[config.mk]
export PLATFORM = asap7
export DESIGN_NAME = bm_bin2bcd_seq
export DESIGN_NICKNAME = d
export VERILOG_FILES = /design/src/rtl/bm_bcd_pkg.sv /design/src/rtl/bm_bcd_add3.sv /design/src/rtl/bm_bin2bcd_seq.sv
export SDC_FILE = /design/constraint.sdc
export NUM_CORES = 1
export LEC_CHECK = 0
export BUFFER_PORTS_ARGS = -buffer_cell BUFx4_ASAP7_75t_R
export CAP_MARGIN = 20
export CORE_MARGIN = 1
export CORE_UTILIZATION = 45
export CORNER = TC
export DETAILED_ROUTE_END_ITERATION = 6
export GPL_ROUTABILITY_DRIVEN = 0
export MAX_ROUTING_LAYER = M5
export PLACE_DENSITY = 0.68
export SYNTH_ARGS = -nofsm -noshare
export SYNTH_HDL_FRONTEND = slang
export SYNTH_SLANG_ARGS = --single-unit
[constraint.sdc]
# times in ps, capacitances in fF
create_clock -name clock -period 270 [get_ports clock]
set_input_delay 81 -clock clock [delete_from_list [all_inputs] [get_ports clock]]
set_output_delay 81 -clock clock [all_outputs]
set_load 5 [all_outputs]
[src/rtl/bm_bcd_pkg.sv]
// Shared constants and types for the sequential binary-to-BCD converter.
// Latency: n/a (package only).
// Backpressure: n/a (package only).
//
// Contents: FSM state encoding, add-3 correction threshold, blank nibble
// used for out-of-range digit selects, and default sizing parameters.
package bm_bcd_pkg;

  localparam int DEF_BIN_W  = 16;
  localparam int DEF_DIGITS = 5;
  localparam int DEF_IDX_W  = 3;

  typedef enum logic [1:0] {
    IDLE  = 2'd0,
    SHIFT = 2'd1,
    DONE  = 2'd2
  } state_t;

  // A BCD digit at or above this value would exceed 9 after doubling,
  // so it gets +3 before the next shift.
  localparam logic [3:0] ADD3_THRESHOLD = 4'd5;

  // Drives the downstream seven-segment decoder into its default pattern.
  localparam logic [3:0] BLANK_NIBBLE = 4'hF;

endpackage : bm_bcd_pkg

[src/rtl/bm_bcd_add3.sv]
// Double-dabble digit correction: add 3 to a BCD digit that is 5 or more.
// Latency: combinational, zero cycles.
// Backpressure: none; pure function of the input nibble.
//
// Ports:
//   digit     - current scratch BCD digit (0..9 in normal operation)
//   corrected - digit + 3 when digit >= 5, otherwise digit unchanged
module bm_bcd_add3
  import bm_bcd_pkg::*;
(
  input  logic [3:0] digit,
  output logic [3:0] corrected
);

  // Inputs are always 0..9 during a conversion, so the 4-bit sum never wraps.
  assign corrected = (digit >= ADD3_THRESHOLD) ? digit + 4'd3 : digit;

endmodule : bm_bcd_add3

[src/rtl/bm_bin2bcd_seq.sv]
// Sequential binary-to-BCD converter (shift-and-add-3), one binary bit per clock.
// Latency: start accepted at edge k -> bcd_out/done valid after edge k+BIN_W+1.
// Backpressure: none queued; start is ignored while busy, bin sampled only on acceptance.
//
// Ports:
//   clock, reset_n - rising-edge clock, asynchronous active-low reset
//   start, bin     - conversion request and binary operand (sampled in IDLE)
//   busy, done     - conversion in flight / one-cycle result-valid pulse
//   bcd_out        - registered packed BCD result, digit 0 in bits [3:0]
//   digit_idx      - digit select for bcd_digit
//   bcd_digit      - selected BCD nibble, BLANK_NIBBLE when digit_idx >= DIGITS
module bm_bin2bcd_seq
  import bm_bcd_pkg::*;
#(
  parameter int BIN_W  = DEF_BIN_W,
  parameter int DIGITS = DEF_DIGITS,
  parameter int IDX_W  = DEF_IDX_W
) (
  input  logic                  clock,
  input  logic                  reset_n,
  input  logic                  start,
  input  logic [BIN_W-1:0]      bin,
  output logic                  busy,
  output logic                  done,
  output logic [4*DIGITS-1:0]   bcd_out,
  input  logic [IDX_W-1:0]      digit_idx,
  output logic [3:0]            bcd_digit
);

  localparam int BCD_W = 4 * DIGITS;
  localparam int CNT_W = (BIN_W > 1) ? $clog2(BIN_W) : 1;

  state_t               state;
  logic [BCD_W-1:0]     scratch;
  logic [BIN_W-1:0]     bin_sr;
  logic [CNT_W-1:0]     bit_cnt;

  logic [BCD_W-1:0]       adj;
  logic [BCD_W+BIN_W-1:0] cat_shifted;

  // Per-digit add-3 correction applied to the scratch before every shift.
  for (genvar g = 0; g < DIGITS; g++) begin : g_add3
    bm_bcd_add3 u_add3 (
      .digit     (scratch[4*g +: 4]),
      .corrected (adj[4*g +: 4])
    );
  end

  // One double-dabble step: the binary MSB moves into scratch bit 0.
  // The top bit of the corrected scratch falls off; it is provably zero
  // because 10^DIGITS exceeds the binary range.
  assign cat_shifted = {adj, bin_sr} << 1;

  always_ff @(posedge clock or negedge reset_n) begin
    if (!reset_n) begin
      state   <= IDLE;
      busy    <= 1'b0;
      done    <= 1'b0;
      bcd_out <= '0;
      scratch <= '0;
      bin_sr  <= '0;
      bit_cnt <= '0;
    end else begin
      done <= 1'b0;
      case (state)
        IDLE: begin
          if (start) begin
            bin_sr  <= bin;
            scratch <= '0;
            bit_cnt <= CNT_W'(BIN_W - 1);
            busy    <= 1'b1;
            state   <= SHIFT;
          end
        end
        SHIFT: begin
          scratch <= cat_shifted[BCD_W+BIN_W-1 -: BCD_W];
          bin_sr  <= cat_shifted[BIN_W-1:0];
          if (bit_cnt == '0) begin
            state <= DONE;
          end else begin
            bit_cnt <= bit_cnt - 1'b1;
          end
        end
        DONE: begin
          // Only point where bcd_out changes, so it never shows partial sums.
          bcd_out <= scratch;
          done    <= 1'b1;
          busy    <= 1'b0;
          state   <= IDLE;
        end
        default: begin
          state <= IDLE;
          busy  <= 1'b0;
        end
      endcase
    end
  end

  // Digit select feeding the seven-segment decoder; out-of-range selects blank.
  always_comb begin
    bcd_digit = BLANK_NIBBLE;
    for (int i = 0; i < DIGITS; i++) begin
      if (digit_idx == IDX_W'(i)) begin
        bcd_digit = bcd_out[4*i +: 4];
      end
    end
  end

endmodule : bm_bin2bcd_seq

==> Word-level counts from Yosys, hierarchy flattened <==
Cells that the tools add are included.
W data, S select, Z words.
{ "word_totals": {"wordCells": 59, "in_bits": 22, "reg_bits": 64} }
{ "classes": {"reduce_logical": 8, "n_mux": 23, "bitwise": 1, "n_lt_le_gt_ge": 5, "add_sub_neg": 6, "eq_ne": 9} }
{ "op_table": {"columns": ["cell", "count"], "rows": [
  ["$mux W4", 11],
  ["$pmux W20 S2", 1],
  ["$pmux W16 S2", 1],
  ["$ge A4 B3 Y1 const B", 5],
  ["$mux W20", 1],
  ["$add A4 B2 Y4 const B", 4],
  ["$mux W16", 1],
  ["$pmux W4 S2", 1],
  ["$eq A3 B2 Y1 const B", 2],
  ["$ne A2 B2 Y1 const B", 3],
  ["$reduce_and A2 Y1", 3],
  ["$logic_not A4 Y1", 1],
  ["$mux W2", 2],
  ["$pmux W2 S2", 1],
  ["$sub A4 B1 Y4 const B", 1],
  ["$add A3 B2 Y3 const B", 1],
  ["$eq A3 B1 Y1 const B", 1],
  ["$eq A3 B3 Y1 const B", 1],
  ["$logic_not A3 Y1", 1],
  ["$mux W3", 1],
  ["$reduce_and A3 Y1", 1],
  ["$eq A2 B1 Y1 const B", 1],
  ["$eq A2 B2 Y1 const B", 1],
  ["$logic_not A2 Y1", 1],
  ["4 further kinds", 5]
]} }

==> Longest topological paths before layout <==
Gate-level depths: netlist of run 1.
{ "depth": {"ltp_word": 6, "depth_mapped": 7, "depth_no_buf": 4} }

==> Hierarchy <==
Synthesis of run 1 repeated with hierarchy kept, for this count alone.
{ "unflattened": {"cells_unflattened": 373, "hier_area_um2": 52.357} }
{ "modules_own_cells": {"columns": ["mod", "cells_each", "seq_area_each_um2", "instances", "area_per_inst_um2"], "rows": [
  ["bm_bin2bcd_seq", 308, 24.261, 1, 45.942],
  ["bm_bcd_add3", 13, 0.000, 5, 1.283]
]} }

==> Worst setup path after synthesis of run 1 <==
Ideal clock, no wire load.
{ "synth_path": {"path_type": "input to output", "from": "input port digit_idx[0]", "to": "output port bcd_digit[0]", "path_slack_ps": -21.9, "path_buffers": 1, "t_required_ps": 189.0, "t_arrival_ps": 210.9, "path_stages": 5, "cell_sequence": "BUFx2 INVx1 AND3x1 NAND2x1 AND4x1"} }
{ "synth_via": {"elab_chain_len": 6, "elab_cells_between_ends": 10, "classes_between": "4 x eq/ne; 5 x mux; 1 x reduce/logical"} }
{ "synth_lines": {"columns": ["item", "line", "text"], "rows": [
  ["start: declaration", "bm_bin2bcd_seq.sv:26", "input logic [IDX_W-1:0] digit_idx,"],
  ["$logic_not A3 Y1", "bm_bin2bcd_seq.sv:103", "if (digit_idx == IDX_W'(i)) begin"],
  ["$mux W4 (4 in series)", "bm_bin2bcd_seq.sv:103", null],
  ["$mux W4 (*)", "bm_bin2bcd_seq.sv:103", null],
  ["end: declaration", "bm_bin2bcd_seq.sv:27", "output logic [3:0] bcd_digit"]
]} }
Mark *: on every way between the ends. The rest lies on a longest branch, timed or not.

==> Final worst setup path of run 1 <==
{ "layout_path": {"from": "register bcd_out[9]", "to": "output port bcd_digit[1]"} }
{ "layout_via": {"elab_chain_len": 3} }
{ "layout_lines": {"columns": ["item", "line", "text"], "rows": [
  ["start: declaration", "bm_bin2bcd_seq.sv:25", "output logic [4*DIGITS-1:0] bcd_out,"],
  ["start signal: assignment", "bm_bin2bcd_seq.sv:86", "bcd_out <= scratch;"],
  ["$mux W4 (3 in series)", "bm_bin2bcd_seq.sv:103", null]
]} }
No other way between the ends.

==> results.txt, run 1 <==
The first global-routing pass estimated 1.54 mm of wire. The top cell type by area accounts for 46.6% of the synthesized area. The number of port buffers was 47; the routed wire length per instance was 1.69 µm. The fraction of final layout cells with drive strength greater than 1 was 32.1%.

The logs give 163 µm² for the area of the die and 113 µm² for the area of the core region. Counting flops and latches in the post-synthesis netlist gives 64. For the cell area after layout, the log shows 62.6 µm².

After the flow finishes, the layout carries non-filler instances totaling 558. CTS saw 64 sinks. Derived from the worst setup path, the maximum achievable clock frequency is 3.09 GHz. The run gives 46.6% as the sequential area share after synthesis. The detail route stage leaves a number of antenna-violating nets equal to 0. The checks that failed: setup timing. The cell sitting at the root of the clock tree is a BUFx4.

The area fraction in compound gates after synthesis is 22.8%. Type of origin of the critical path: a flop. The summed instance area of the synthesized netlist was 52.1 µm²; the sum of net half-perimeters after detailed placement was 659 µm. Entering global routing, the biggest net connects 65 pins. The tools report the placed cell area as 60.4 µm².

The area growth from synthesis to layout is 20.2%. The row count is 39. The flow ran to the end, but the final reports show violations. In this run the vertical extent of the chip is 12.8 µm. The portion of the clock cycle consumed by the worst path in the final layout came out at 120%. Global routing used 9.46% of the available tracks.

In the post-synthesis netlist, the biggest area contributors are DFFASRHQNx1, NAND2x1, OA21x2. The number of global-route vias before repair is 3194. The net count of the finished layout is 497.

Setup repair after global routing could not meet its margin everywhere. The clock reaches the later pin of the worst-skew pair after 63 ps. The setup path with the least slack is of type flop to output port. Yosys warning count: 1. The logs give 27 for the post-synthesis cell type count and 635 for the layout filler cell count.

The logs give 14.5% for the global-route track usage on M3 and 3 for the H-tree depth. Main combinational cell family by area after synthesis: compound AO/OA/AOI/OAI gates. The final setup violation count came out at 4. Routing layer with the top usage in global route: M2.

For this block, the via count after detailed routing is 3588. The M2 capacity usage during global routing was 17.2%; the detail-routed via count per cell was 6.43. The peak fanout along the critical path works out to 2. The path class of the lowest-slack min-delay path was primary input to async pin. DFFASRHQNx1 takes more of the synthesized area than any other cell. STA puts the critical path data required time at 189 ps.

TritonCTS built the clock tree. STA classifies the critical path endpoint as an output port. The synthesized area per cell was 0.141 µm²; the residual DRC count was 0. For this configuration, the core starts out at a cell density of 46.3%.

The worst IR drop on VDD was 8.19 mV; the number of search-and-repair iterations in the first detailed-routing pass was 3. The die is 12.8 µm wide. At the pin with the least slew margin, the transition time is 169 ps.

Leaving out fill and tap cells, the most frequent cells in the layout are DFFASRHQNx1, TIEHIx1, INVx1. For this design the ratio of total power to cell area is 24100 nW/µm². The total leakage power is 46.0 nW.

The logs give 0 for the global route total overflow and 1.51 mW for the sum of internal, switching and leakage power. The synthesized instance count was 370; the first-iteration detailed-routing DRC count was 164. The tools report the number of slew-limit violations in the final report as 0.

Placed cell count: 540. In this run the deepest clock path goes through 2 buffers. Count of endpoints failing hold in the final timing report: 0.

The logs give 943 µm for the overall routed net length and 55.6% for the utilization after layout. The tool flagged a number of max-cap violations equal to 0. The antenna diode instance count was 0; the post-route clock skew was 4.03 ps. In this run the tightest slew margin relative to its limit is 47.2%. The global-route M4 utilization is 1.99%, and the simple-gate portion of the synthesized area is 17.1%.

Counting I/O delays and the setup requirement, the final critical path takes 324 ps. The synthesized-area fraction occupied by adder cells is 0%. The logs give 9 for the total clock buffers created by CTS and -54.1 ps for the worst path setup slack after routing. The synthesized netlist devotes 1.85% of its cell area to XOR and XNOR gates.

For this design the top-level I/O count stands at 48. STA puts the critical path data arrival time at 243 ps. Clock-pin slew was measured on the worst setup and hold paths at 25 ps.
## Yosys cell counts
cell type / count
NAND2x1: 37
BUFx4f: 4
OA211x2: 21
AND4x1: 15
OR3x1: 34
XNOR2x2: 5
DFFASRHQNx1: 64
AND3x1: 5
TIEHIx1: 1
INVx8: 1
INVx1: 57
OAI22x1: 10
BUFx6f: 3
AO22x2: 1
AND2x2: 2
AOI21x1: 18
BUFx12f: 2
BUFx2: 19
BUFx3: 6
INVx2: 1
AO21x1: 16
OAI21x1: 6
AO32x1: 5
NOR2x1: 5
OA21x2: 30
OR3x2: 1
XOR2x2: 1
## worst max-delay path, stage by stage, from the launching register on
cell and delay, ps:
DFFASRHQNx1 72, NAND2x2 15, OA21x2 22, OR3x1 15, AND4x2 35, BUFx6f 20
## what timing repair did
item / 4_1_cts / 5_1_grt
gates resized for setup: 9 / 5
setup buffers: 0 / 3
endpoints found under the setup margin: 5 / 9
hold buffers: 0 / 0
cloned: 0 / 0
pin swaps: 10 / 2
## power by group
group	internal (mW)	switching, mW	total, mW
registers	0.425	0.136	0.561
logic	0.382	0.354	0.736
clock network	0.0971	0.113	0.210
## logic make-up after synthesis
logic type	Yosys count
compound gates	107
buf+inv	93
simple gates	99
flops	64
other cells	1
xor+xnor	6
## worst paths after layout
kind,startpoint,to,slack (ps),depth (start not counted)
setup / recovery,bcd_out[9],bcd_digit[1],-54,5
hold / removal,reset_n,bin_sr[9],39,1
setup reg to reg,state[1],bit_cnt[2],8,3
hold reg to reg,bin_sr[15],scratch[0],56,1
max in group asynchronous,reset_n,bcd_out[14],181,1
min in group clock,bin[0],bin_sr[0],43,2
## sequential cells by signal (all words and copies together) (netlist names)
register	count
scratch	20
bit_cnt	4
bcd_out	20
busy	1
done	1
bin_sr	16
state	2
## layer usage
metal | vias up | wire (µm)
M1 | 1384 | -
M5 | 0 | 17
M3 | 171 | 474
M7 | - | 0
M2 | 2013 | 377
M4 | 20 | 73
M6 | 0 | 0
## stage by stage
stage / TNS, ps / hold WS, ps / worst slack (ps)
after CTS: -211 / 41.8 / -57.1
after floorplan: -0.794 / 55.8 / -0.794
after global routing: -232 / 39.1 / -61.8
after global placement: -193 / 57.2 / -48.3
after detailed placement: -202 / 57.8 / -51.5
final: -203 / 38.9 / -54.1
## layout make-up
class,count,area (µm²),share of cell area (%)
clock buffer,11,1.30,2.07
clock inverter,5,0.467,0.745
inverter,59,2.74,4.38
multi-input combinational,212,22.0,35.2
sequential,64,24.3,38.7
tap,78,2.27,3.63
tie,64,2.80,4.47
timing repair buffer,65,6.75,10.8
Power figures use the tool's default switching activity.
==> run 2, diff against run 1 <==
- SLEW_MARGIN: unset -> 5
- SYNTH_HIERARCHICAL: unset -> 1
- SYNTH_MINIMUM_KEEP_SIZE: unset -> 0
==> results.txt, run 2 <==
TritonCTS built the clock tree. Clock skew on the completed layout was measured at 3.88 ps. Synthesis handed over a netlist of 371 instances. For the worst IR drop on VDD, the log shows 10.7 mV. The routed length on M3 came out at 497 µm. The type of origin of the critical path is a flop. The portion of the clock cycle consumed by the worst path in the final layout is 119%, and the clock insertion delay at the later pin of the skew report is 61 ps. The maximum clock insertion buffer count came out at 2. The tools report the category of the worst setup path capture point as an output port. The tools report the utilization after layout as 56.3%. After clock tree synthesis, the clock-pin slew on the worst setup and hold paths is 21 ps.

The total number of nets in the final design came out at 504. The tree is rooted in a BUFx4. Number of cells in the finished layout apart from fillers: 565. Counting every sink on the clock net gives 64.

The maximum number of pins on one net before global-route repair was 65; the area of the core region was 113 µm². For the total clock buffers created by CTS, the log shows 9. The H-tree generated during clock tree synthesis spans 3 levels.

After detailed routing, the number of vias per cell comes to 6.67. The row count was 39; the total power divided by cell area was 26800 nW/µm². At the placement stage, the worst setup path has a slack of -37.7 ps.

Critical path class: flop to output port. The run gives 44.0 nW as the total leakage power. Measured along the y axis, the die boundary spans 12.8 µm. The run gives 3544 as the number of global-route vias before repair. The number of slew-limit violations in the final report was 0.

Summed over all layers, the routed wires come to 972 µm. For the total via count in the routed design, the log shows 3769. Final setup violation count: 4. The logs give 634 for the layout filler cell count and 373 µm for the M2 wire length. Relative to the synthesized area, the layout overhead comes to 21.7%.

In this run the worst hold path is classified as primary input to async pin. Number of port buffers: 47. At the pin with the least slew margin, the transition time is 181 ps. The worst pin sits at a relative slew slack of 43.3%.

For the count of endpoints failing hold in the final timing report, the log shows 0. For the worst setup path, the data required time is 189 ps. Worst hold slack across all endpoints: 32.0 ps.

The run gives 0 as the max-cap check violation count. Timing would allow up to 3.13 GHz. The sum of internal, switching and leakage power was 1.70 mW. The arrival time at the worst endpoint is 239 ps. After detailed routing, the average wire length per cell comes to 1.72 µm. Synthesized area per cell: 0.140 µm². Setup repair after global routing could not meet its margin everywhere.

The antenna diode instance count was 0; the global route total overflow was 0. The first-iteration detailed-routing DRC count is 142, and the global-route wire length before repair is 1.63 mm. The fraction of final layout cells with drive strength greater than 1 works out to 34.9%. The length in cells of the worst reg-to-reg path was 4. The checks that failed: setup timing. The flow ran to the end, but the final reports show violations.

In this run the worst path has a maximum fanout of 2. In this run the horizontal extent of the chip is 12.8 µm. Summed over all nets, the half-perimeter wirelength after detailed placement is 682 µm. Summing every instance area after synthesis gives 52.1 µm². The clock period minus final worst setup slack is 320 ps. The pre-antenna-repair detailed-routing pass consisted of 4 iterations. The run gives 547 as the placed cell count.

During synthesis, Yosys emitted a total of 37 warnings. The run gives 75 µm as the M4 layer wire length in the routed design. Leaving out fill and tap cells, the most frequent cells in the layout are DFFASRHQNx1, TIEHIx1, INVx1. In this run the remaining antenna-violating nets after routing total 0. In the routed design, unresolved DRC markers number 0. In the final layout, the registers with the most flip-flops are bcd_out (20), scratch (20), bin_sr (16). The floorplan step defined a die boundary enclosing 163 µm². Global routing used 9.87% of the available tracks.

Effective utilization at floorplan: 46.3%. During I/O placement, the number of pins put on the boundary was 48. The worst path setup slack after routing was -50.0 ps.
## run 2: worst paths after layout
check,start,end,slack [ps]
setup / recovery,bcd_out[14],bcd_digit[2],-50
hold / removal,reset_n,done,32
setup reg to reg,state[1],bit_cnt[1],14
hold reg to reg,bin_sr[6],bin_sr[6],57
max in group asynchronous,reset_n,bin_sr[6],179
min in group clock,bin[0],bin_sr[0],46
## run 2: what timing repair did
action / CTS / global route
hold buffers: 0 / 0
pin swaps: 6 / 3
setup endpoints to repair: 7 / 8
hold endpoints to repair: 0 / 0
gates resized for setup: 23 / 2
setup buffers: 2 / 1
## run 2: final cells by class
class                           instances  area, µm²  share of cell area [%]
Clock buffer                           15       1.82                    2.87
Clock inverter                          1     0.0729                   0.115
Inverter                               72       3.50                    5.52
Multi-Input combinational cell        214       22.6                    35.7
Sequential cell                        64       24.3                    38.2
Tap cell                               78       2.27                    3.59
Tie cell                               64       2.80                    4.41
Timing Repair Buffer                   57       6.07                    9.56
## run 2: through the flow
stage          TNS [ps]  instance area (µm²)
6_report           -195                 63.4
5_1_grt            -237                 63.4
4_1_cts            -204                 63.4
3_5_place_dp       -145                 60.9
3_3_place_gp       -142                 60.9
2_1_floorplan         0                 55.0
## run 2: worst max-delay path, stage by stage, from the launching register on
cell and delay, ps:
DFFASRHQNx1 66, AND2x2 27, AO21x1 24, AOI22x1 15, OA21x2 26, BUFx6f 19
## run 2: power breakdown
| group | switching, mW | total (mW) | internal (mW) |
|---|---|---|---|
| clock network | 0.0964 | 0.220 | 0.124 |
| registers | 0.0885 | 0.542 | 0.454 |
| logic | 0.484 | 0.940 | 0.456 |
| total | 0.669 | 1.70 | 1.03 |
## run 2: routing by layer
| layer | global-route usage, % | up-vias | part of all wire [%] |
|---|---|---|---|
| M7 | - | - | 0 |
| M6 | - | 0 | 0 |
| M5 | 2.73 | 0 | 2.6 |
| M4 | 1.68 | 27 | 7.7 |
| M3 | 15.2 | 204 | 51 |
| M2 | 17.6 | 2104 | 38 |
| M1 | - | 1434 | - |
==> run 3, diff against run 2 <==
--- a/config.mk
+++ b/config.mk
@@ -10,3 +10,3 @@
 export CORE_MARGIN = 1
-export CORE_UTILIZATION = 45
+export CORE_UTILIZATION = 43
 export CORNER = TC
@@ -15,3 +15,2 @@
 export MAX_ROUTING_LAYER = M5
-export PLACE_DENSITY = 0.68
 export SLEW_MARGIN = 5
==> constraint.sdc (replaced) <==
# times in ps, capacitances in fF
create_clock -name clock -period 340 [get_ports clock]
set_input_delay 51 -clock clock [delete_from_list [all_inputs] [get_ports clock]]
set_output_delay 51 -clock clock [all_outputs]
set_load 5 [all_outputs]
==> results.txt, run 3 (same netlist as run 2, synthesis figures left out) <==
The flow ran to the end, and the final reports show no timing, DRC or antenna violations. In the layout the commonest cells are INVx1, DFFASRHQNx1, TIEHIx1. The number of antenna diodes in the final layout is 0. In this run the remaining antenna-violating nets after routing total 0. The run gives 289 ps as the worst endpoint required time.

The total power divided by cell area came out at 20900 nW/µm². At the placement stage, the worst setup path has a slack of 63.1 ps. Of all nets on the critical path, the largest fanout is 3. Gates resized during post-CTS repair numbered 0. Commonest non-fill, non-tap cell in the layout: INVx1. The total area of sequential cells is 24.3 µm², and the count of endpoints failing hold in the final timing report is 0. For the final database, setup skew stands at 3.52 ps.

Counting along the longest clock path gives a buffer depth of 2. The type of origin of the critical path is a flop. The layout has 664 filler cells. The run gives 33.3% as the part of the power in registers.

The logs give 1.29 mW for the sum of internal, switching and leakage power and 3484 for the number of global-route vias before repair. For the H-tree depth, the log shows 3. The worst IR drop on VDD was 7.68 mV; the global route total overflow was 0.

During placement, the flow inserted port buffers numbering 47. The analysis attributes to cell leakage a power of 41.5 nW. Number of cells in the finished layout apart from fillers: 558. Buffers added to address setup during post-CTS repair amount to 0. The proportion of total power due to net switching works out to 39.6%. The smallest clock period supported by the final layout is computed as 308 ps. For this run, design rule violations remaining after detail routing come to 0.

The internal portion of the total power is 782 µW. In this run the tightest slew margin relative to its limit is 43.5%. The worst path setup slack after routing is 32.5 ps.

Wire segments on M4 add up to 76 µm in the final route. In the final layout, the multi-input gates occupy 22.6 µm². After detailed routing, the wire length on M2 is 391 µm. The run gives 0 as the number of slew-limit violations in the final report. The logs give 497 for the total number of nets in the final design and 169 µm² for the area of the die. After clock tree synthesis, the clock-pin slew on the worst setup and hold paths is 20 ps. Counting every sink on the clock net gives 64. TritonCTS built the clock tree. The signed area change from the synthesized netlist to the final layout was 19.1%. Wires add up to 964 µm. The worst setup path is captured at an output port. The clock network is responsible for 11.9% of the overall power. At the pin with the least slew margin, the transition time is 181 ps.

Summed over all nets, the switching power comes to 513 µW. Entering global routing, the biggest net connects 65 pins. Worst setup path startpoint: bcd_out[5]. The portion of the clock cycle consumed by the worst path in the final layout is 90.4%.

Critical path class: flop to output port. The first-iteration detailed-routing DRC count was 117; the max-cap check violation count was 0. Including well taps, the total number of placed cells is 544. Detail-routed via count per cell: 6.64.

The die is 13.0 µm tall. The logs give 54.8% for the logic gate share of total power and 9.58% for the global-route total usage across every layer. The first TritonRoute pass finished after 4 iterations.

The area of the core region came out at 118 µm². Static timing analysis puts the maximum clock frequency at 3.25 GHz. The global-route wire length before repair is 1.61 mm. In this run the count of I/O pins placed on the die edge is 48. Path class of the lowest-slack min-delay path: primary input to async pin. Buffers inserted during clock tree synthesis total 9. Of the cells placed in the final design, the portion with a size suffix greater than 1 is 32.4%. The arrival time at the worst endpoint came out at 257 ps. For the count of hold-fix buffers inserted at cts, the log shows 0.

Setup repair after global routing left no endpoint under its margin. In the final timing run, aggregate negative setup slack is 0 ps. For this configuration, the core starts out at a cell density of 44.0%. Detailed placement ended at an HPWL of 675 µm.

The largest registers in the layout are bcd_out (20), scratch (20), bin_sr (16). Row generation in the floorplan step produced 40 rows. For the worst-skew pair, the clock arrives at the later sink with an insertion delay of 61 ps. The horizontal extent of the die was 13.0 µm; the routed length on M3 was 473 µm. The final setup violation count is 0, and the routed wire length per instance is 1.73 µm. The startpoint identified for the worst register-to-register timing path is state[0].

The tools report the cell chosen for the clock root as BUFx4. Summing over every cut layer, the via total after detailed routing is 3706.
[run 3: cell types whose count changed in the layout (fill, tap and decap cells not counted), sizes merged]
| cell | change |
|---|---|
| BUF | -8 |
| INV | -1 |
[run 3: final cells by class]
class,count,area share (%)
sequential,64,39.1
multi-input combinational,214,36.4
timing repair buffer,50,8.25
inverter,72,5.43
tie,64,4.51
tap,80,3.76
clock buffer,14,2.56
[run 3: path summary, 6_finish.rpt]
path	endpoint	slack [ps]	depth (start not counted)
setup / recovery	bcd_digit[1]	32	5
min in group clock	bin_sr[0]	17	2
hold / removal	bin_sr[8]	8	1
setup reg to reg	scratch[9]	65	4
max in group asynchronous	bin_sr[14]	274	1
hold reg to reg	bin_sr[1]	57	1
[run 3: through the flow]
stage	area, µm²	hold slack [ps]	util, %
after global placement	60.5	57.3	51.1
after global routing	62.1	12.9	52.4
after CTS	62.1	14.7	52.4
after floorplan	54.9	29.8	-
after detailed placement	60.5	57.7	51.1
final	62.1	7.82	52.4
[run 3: metal layers]
| metal | vias to the layer above | share of wire [%] | track usage [%] |
|---|---|---|---|
| M1 | 1418 | - | - |
| M4 | 23 | 7.9 | 2.06 |
| M6 | 0 | 0 | - |
| M7 | - | 0 | - |
| M2 | 2062 | 41 | 17.0 |
| M3 | 203 | 49 | 14.6 |
| M5 | 0 | 2.3 | 2.37 |
[run 3: critical path: stages (launching register included)]
cell and delay (ps):
DFFASRHQNx1 73, AND2x2 30, AO21x1 24, AOI22x1 16, OA21x2 24, BUFx4 28
[run 3: power groups by stage]
stage	clock [mW]	sequential (mW)	combinational (mW)
final	0.154	0.431	0.710
after global routing	0.164	0.438	0.746
after CTS	0.158	0.433	0.714
after detailed placement	0	0.439	0.712
after global placement	0	0.438	0.707
after floorplan	0	0.424	0.606
